[config.mk]
export PLATFORM = ihp-sg13g2
export DESIGN_NAME = char_term_ctrl
export DESIGN_NICKNAME = d
export VERILOG_FILES = /design/src/rtl/char_term_ctrl.sv
export SDC_FILE = /design/constraint.sdc
export NUM_CORES = 1
export LEC_CHECK = 0
export ABC_AREA = 1
export CAP_MARGIN = 10
export CORE_ASPECT_RATIO = 0.9
export CORE_MARGIN = 25
export CORE_UTILIZATION = 70
export CTS_BUF_LIST = sg13g2_buf_16
export CTS_CLUSTER_DIAMETER = 100
export CTS_CLUSTER_SIZE = 6
export DETAILED_ROUTE_END_ITERATION = 10
export DONT_BUFFER_PORTS = 1
export HOLD_SLACK_MARGIN = 0.03
export PLACE_DENSITY = 0.9
export SYNTH_ARGS = -nofsm -noshare
export SYNTH_HDL_FRONTEND = slang
export SYNTH_SLANG_ARGS = --single-unit
[constraint.sdc]
create_clock -name clk -period 6 [get_ports clk]
set_input_delay 0.3 -clock clk [delete_from_list [all_inputs] [get_ports clk]]
set_output_delay 0.3 -clock clk [all_outputs]
set_load 0.005 [all_outputs]
[src/rtl/char_term_ctrl.sv]
// Terminal write controller for a ROWS x COLS character buffer.
// Handles the byte handshake, cursor tracking, hardware scroll via top_row, and full-screen clear.
module char_term_ctrl #(
  parameter int COLS = 70,
  parameter int ROWS = 30
) (
  input  logic        clk,
  input  logic        rst_n,
  input  logic        in_valid,
  output logic        in_ready,
  input  logic [7:0]  in_char,
  input  logic        clr,
  output logic [11:0] buf_addr,
  output logic [7:0]  buf_data,
  output logic        buf_we,
  output logic [5:0]  cur_row,
  output logic [6:0]  cur_col,
  output logic [5:0]  top_row,
  output logic        busy
);

  // state  | meaning
  // IDLE   | waiting for a byte or a clear request
  // EXEC   | one cycle; apply the cursor update for the latched byte
  // SCROLL | COLS cycles blanking the recycled row at top_row
  // CLEAR  | ROWS*COLS cycles blanking the whole buffer
  typedef enum logic [1:0] {IDLE, EXEC, SCROLL, CLEAR} state_t;

  localparam logic [11:0] COLS12    = 12'(COLS);
  localparam logic [6:0]  LAST_COL  = 7'(COLS - 1);
  localparam logic [5:0]  LAST_ROW  = 6'(ROWS - 1);
  localparam logic [6:0]  ROWS7     = 7'(ROWS);
  localparam logic [11:0] CELLS_M1  = 12'(ROWS * COLS - 1);
  localparam logic [11:0] SCROLL_M1 = 12'(COLS - 1);
  localparam logic [7:0]  BLANK     = 8'h20;

  state_t      r_state, w_state_nxt;
  logic [7:0]  r_char, w_char_nxt;
  logic [5:0]  r_row, w_row_nxt;
  logic [6:0]  r_col, w_col_nxt;
  logic [5:0]  r_top, w_top_nxt;
  logic [11:0] r_cnt, w_cnt_nxt;
  logic [11:0] r_addr, w_addr_nxt;
  logic [7:0]  r_data, w_data_nxt;
  logic        r_we, w_we_nxt;

  logic [6:0]  w_psum;
  logic [5:0]  w_prow;
  logic [11:0] w_row_base;
  logic [11:0] w_top_base;
  logic [11:0] w_cell_addr;
  logic [11:0] w_bs_addr;
  logic        w_in_print;
  logic        w_r_print;
  logic        w_adv;

  assign w_psum      = {1'b0, r_top} + {1'b0, r_row};
  assign w_prow      = (w_psum >= ROWS7) ? 6'(w_psum - ROWS7) : w_psum[5:0];
  assign w_row_base  = {6'b0, w_prow} * COLS12;
  assign w_top_base  = {6'b0, r_top} * COLS12;
  assign w_cell_addr = w_row_base + {5'b0, r_col};
  assign w_bs_addr   = w_row_base + {5'b0, r_col - 7'd1};
  assign w_in_print  = (in_char >= 8'h20) && (in_char <= 8'h7E);
  assign w_r_print   = (r_char >= 8'h20) && (r_char <= 8'h7E);

  assign in_ready = (r_state == IDLE) && !clr;
  assign busy     = (r_state != IDLE);
  assign buf_addr = r_addr;
  assign buf_data = r_data;
  assign buf_we   = r_we;
  assign cur_row  = r_row;
  assign cur_col  = r_col;
  assign top_row  = r_top;

  always_comb begin
    w_state_nxt = r_state;
    w_char_nxt  = r_char;
    w_row_nxt   = r_row;
    w_col_nxt   = r_col;
    w_top_nxt   = r_top;
    w_cnt_nxt   = r_cnt;
    w_addr_nxt  = r_addr;
    w_data_nxt  = r_data;
    w_we_nxt    = 1'b0;
    w_adv       = 1'b0;
    case (r_state)
      IDLE: begin
        if (clr) begin
          w_state_nxt = CLEAR;
          w_we_nxt    = 1'b1;
          w_addr_nxt  = 12'd0;
          w_data_nxt  = BLANK;
          w_cnt_nxt   = CELLS_M1;
        end else if (in_valid) begin
          // The write is issued at acceptance so it is visible during EXEC.
          w_state_nxt = EXEC;
          w_char_nxt  = in_char;
          if (w_in_print) begin
            w_we_nxt   = 1'b1;
            w_addr_nxt = w_cell_addr;
            w_data_nxt = in_char;
          end else if (in_char == 8'h08 && r_col != 7'd0) begin
            w_we_nxt   = 1'b1;
            w_addr_nxt = w_bs_addr;
            w_data_nxt = BLANK;
          end
        end
      end
      EXEC: begin
        w_state_nxt = IDLE;
        if (w_r_print) begin
          if (r_col == LAST_COL) begin
            w_col_nxt = 7'd0;
            w_adv     = 1'b1;
          end else begin
            w_col_nxt = r_col + 7'd1;
          end
        end else if (r_char == 8'h0A) begin
          w_col_nxt = 7'd0;
          w_adv     = 1'b1;
        end else if (r_char == 8'h0D) begin
          w_col_nxt = 7'd0;
        end else if (r_char == 8'h08 && r_col != 7'd0) begin
          w_col_nxt = r_col - 7'd1;
        end
        if (w_adv) begin
          if (r_row != LAST_ROW) begin
            w_row_nxt = r_row + 6'd1;
          end else begin
            w_state_nxt = SCROLL;
            w_we_nxt    = 1'b1;
            w_addr_nxt  = w_top_base;
            w_data_nxt  = BLANK;
            w_cnt_nxt   = SCROLL_M1;
          end
        end
      end
      SCROLL: begin
        if (r_cnt == 12'd0) begin
          w_state_nxt = IDLE;
          w_top_nxt   = (r_top == LAST_ROW) ? 6'd0 : r_top + 6'd1;
        end else begin
          w_we_nxt   = 1'b1;
          w_cnt_nxt  = r_cnt - 12'd1;
          w_addr_nxt = r_addr + 12'd1;
        end
      end
      CLEAR: begin
        if (r_cnt == 12'd0) begin
          w_state_nxt = IDLE;
          w_top_nxt   = 6'd0;
          w_row_nxt   = 6'd0;
          w_col_nxt   = 7'd0;
        end else begin
          w_we_nxt   = 1'b1;
          w_cnt_nxt  = r_cnt - 12'd1;
          w_addr_nxt = r_addr + 12'd1;
        end
      end
      default: w_state_nxt = IDLE;
    endcase
  end

  always_ff @(posedge clk or negedge rst_n) begin
    if (!rst_n) begin
      r_state <= IDLE;
      r_char  <= 8'd0;
      r_row   <= 6'd0;
      r_col   <= 7'd0;
      r_top   <= 6'd0;
      r_cnt   <= 12'd0;
      r_addr  <= 12'd0;
      r_data  <= 8'd0;
      r_we    <= 1'b0;
    end else begin
      r_state <= w_state_nxt;
      r_char  <= w_char_nxt;
      r_row   <= w_row_nxt;
      r_col   <= w_col_nxt;
      r_top   <= w_top_nxt;
      r_cnt   <= w_cnt_nxt;
      r_addr  <= w_addr_nxt;
      r_data  <= w_data_nxt;
      r_we    <= w_we_nxt;
    end
  end

endmodule

==> out/metrics.csv <==
metric,value,unit
grt_pass1_vias,4717,
num_rows,28,
powerDensity,236.7,nW/um2
ys_top_cells_by_area,"dfrbpq_1 (33%), nand2_1 (10%), a21oi_1 (6.2%), inv_1 (6.2%), nor2_1 (5.5%)",
p_leak,253.8,nW
finClkSkew,0.01373,ns
relSlewSlack,86.58,%
synth_area,9003,um2
synthMuxAreaShare,1.008,%
grt_max_degree,62,
status,"complete, but fails checks",
fp.dieH,157.6,um
synthDistinctLibCells,37,
ys_seq_elements,61,
synth-xor-area-share,6.288,%
placed_cells,728,
setup_viol,0,
start_util,71.46,%
cp.required,6.07,ns
max_stage_delay,0.27,ns
synth.most_common_cell,nand2_1,
worstMarginPinSlew,0.3365,ns
cp-end-kind,register,
routedWlPerCell,25.04,um
antenna_found_initial,0,
grt_setup_unrepaired,no,
seqPwrFrac,38.4,%
cts-buffers-inserted,17,
cts_tree,done,
drtIter0Drc,513,
critPathLaunchType,register,
p_int,1.512,mW
seq_area_frac_synth,33.19,%
die_x,169.5,um
core_area,12600,um2
htreeDepth,4,
area_delta_synth_final,6.993,%
num-fill-cells,551,
synth_comb_area_leader,simple AND/OR/NAND/NOR gates,
cts_setup_buffers,0,
nets,759,
drt-metal2-wl,9653,um
synth_area_leader_cell,dfrbpq_1,
stdcell_count,748,
drv_cap,0,
synth_fp_nets,743,
yosys_warnings,1,
metal4_length,1359,um
die_area,26720,um2
max-clock-path-buffers,2,
n_tap_cell,0,
min_period_over_period,46.71,%
grt_overflow_total,0,
total_power,2.280,mW
hold_viol_final,0,
grt_pass1_wl,29910,um
ir_worst_vdd,4.385,mV
worst_path_most_repeated_cell,nor2_2,
comb_power_share,36.9,%
max_freq,0.3568,GHz
drive_above_1_share,12.70,%
diodes,0,
cts_sinks,61,
syn_inst,731,
cp_data_arrival_time,2.87,ns
swShare,33.70,%
tns,0,ns
io_buffers,0,
period_minus_slack,2.803,ns
crit_fanout,8,
ctsResizeCount,0,
finalWirelength,18730,um
clkLatencyLatePin,0.22,ns
metal3WireLength,7695,um
drc,0,
postRouteAntennaNets,0,
violations,fanout limit,
hold_path.class,input port to async pin,
clkPwrFrac,24.7,%
drv_fanout,1,
yosysTopAreaCellShare,33.19,%
crit_type,register to register,
root_buffer,buf_16,
synthFlopType,dfrbpq_1,
cts_hold_buf,0,
synth_compound_area_share,15.49,%
first_pass_iters,5,
yosys.area_share.simple,32.75,%
grtUsageTotal,9.688,%
finalMaxSlewViolations,0,
ioPinCount,54,
dr_total_vias,5005,
synth_commonest_cells,"nand2_1 (130), inv_1 (102), nor2_1 (68)",
clkTransAtPathRegs,0.02,ns
dp_hpwl,14140,um
detail_route.vias_per_cell,6.691,
syn_area_per_cell,12.32,um2
topRoutingLayerUsed,Metal5,
cp_slowest_cell,a21oi_1,
switchingPower,0.7684,mW
gp_congestion,0.5071,
critical path: cells and delay by family (launching register included):
kind	cells	cell delay (ns)
AO/OA/AOI/OAI	2	0.32
AND/OR/NAND/NOR	16	1.41
flip-flops	1	0.20
buffers and inverters	10	0.72
registers in the layout, summed over array words and instances (netlist names):
name      count
buf_addr     12
buf_we        1
r_char        8
top_row       6
cur_col       7
r_cnt        12
cur_row       6
buf_data      7
r_state       2
final timing paths:
path | end | slack [ns] | cells after the start | startpoint
setup / recovery | cur_col[5] | 3.20 | 28 | r_cnt[0]
hold / removal | r_cnt[6] | 0.19 | 0 | rst_n
setup reg to reg | cur_col[5] | 3.20 | 28 | r_cnt[0]
hold reg to reg | buf_data[1] | 0.30 | 2 | buf_data[1]
max in group asynchronous | cur_row[2] | 5.77 | 0 | rst_n
min in group clk | buf_data[2] | 0.22 | 2 | in_char[2]
area by class of cell:
class / count / area (um2) / share of cell area [%]
Clock buffer: 17 / 771.1 / 8.005
Tie cell: 1 / 7.258 / 0.07534
Sequential cell: 61 / 2988 / 31.02
Inverter: 120 / 718.5 / 7.459
Clock inverter: 3 / 16.33 / 0.1695
Timing Repair Buffer: 18 / 130.6 / 1.356
Multi-Input combinational cell: 528 / 5000 / 51.91
cells by family (layout without fill, tap and decap cells):
| group | after synthesis | count (layout) |
|---|---|---|
| and+or+nand+nor | 343 | 343 |
| AOI/OAI and AO/OA | 141 | 141 |
| buffers and inverters | 141 | 158 |
| DFF | 61 | 61 |
| xor gates and xnor gates | 39 | 39 |
| muxes | 5 | 5 |
| other | 1 | 1 |
cell usage in the layout (no fill, tap or decap), types with 2 or more instances in the layout:
| master | count |
|---|---|
| nand3b_1 | 6 |
| nand2_1 | 130 |
| inv_1 | 105 |
| dfrbpq_1 | 61 |
| a21o_1 | 6 |
| and3_1 | 4 |
| nor2_1 | 68 |
| a22oi_1 | 10 |
| a21oi_2 | 4 |
| inv_8 | 2 |
| xnor2_1 | 28 |
| nor3_2 | 3 |
| buf_1 | 18 |
| nor2b_2 | 5 |
| inv_4 | 3 |
| xor2_1 | 11 |
| nand2b_2 | 3 |
| nand2b_1 | 9 |
| nand2_2 | 31 |
| nand4_1 | 5 |
| a21oi_1 | 62 |
| nor3_1 | 19 |
| mux2_1 | 5 |
| nor2_2 | 14 |
| nor4_1 | 5 |
| nand3_1 | 34 |
| buf_16 | 17 |
| o21ai_1 | 49 |
| inv_2 | 13 |
| a221oi_1 | 10 |
| nor2b_1 | 5 |
metrics by stage:
stage | area [um2] | worst slack (ns) | hold slack [ns] | util (%)
floorplan | 9003 | 3.717 | 0.2715 | -
global placement | 8845 | 3.454 | 0.2813 | 70.20
detailed placement | 8845 | 3.290 | 0.3007 | 70.20
CTS | 9633 | 3.228 | 0.1943 | 76.45
global route | 9633 | 2.911 | 0.1740 | 76.45
finish | 9633 | 3.197 | 0.1874 | 76.45
per-layer routing:
layer,track usage (%),vias to the layer above
Metal3,13.95,272
Metal2,25.75,2304
Metal4,0.6041,4
Metal5,0,-
Metal1,-,2425
power by group through the flow:
stage / Combinational (mW) / Clock, mW / Sequential [mW]
5_1_grt: 0.915 / 0.587 / 0.895
4_1_cts: 0.821 / 0.566 / 0.881
3_3_place_gp: 0.756 / 0 / 0.876
3_5_place_dp: 0.803 / 0 / 0.883
2_1_floorplan: 0.679 / 0 / 0.838
6_report: 0.841 / 0.564 / 0.876
(Power assumes the default switching activity.)
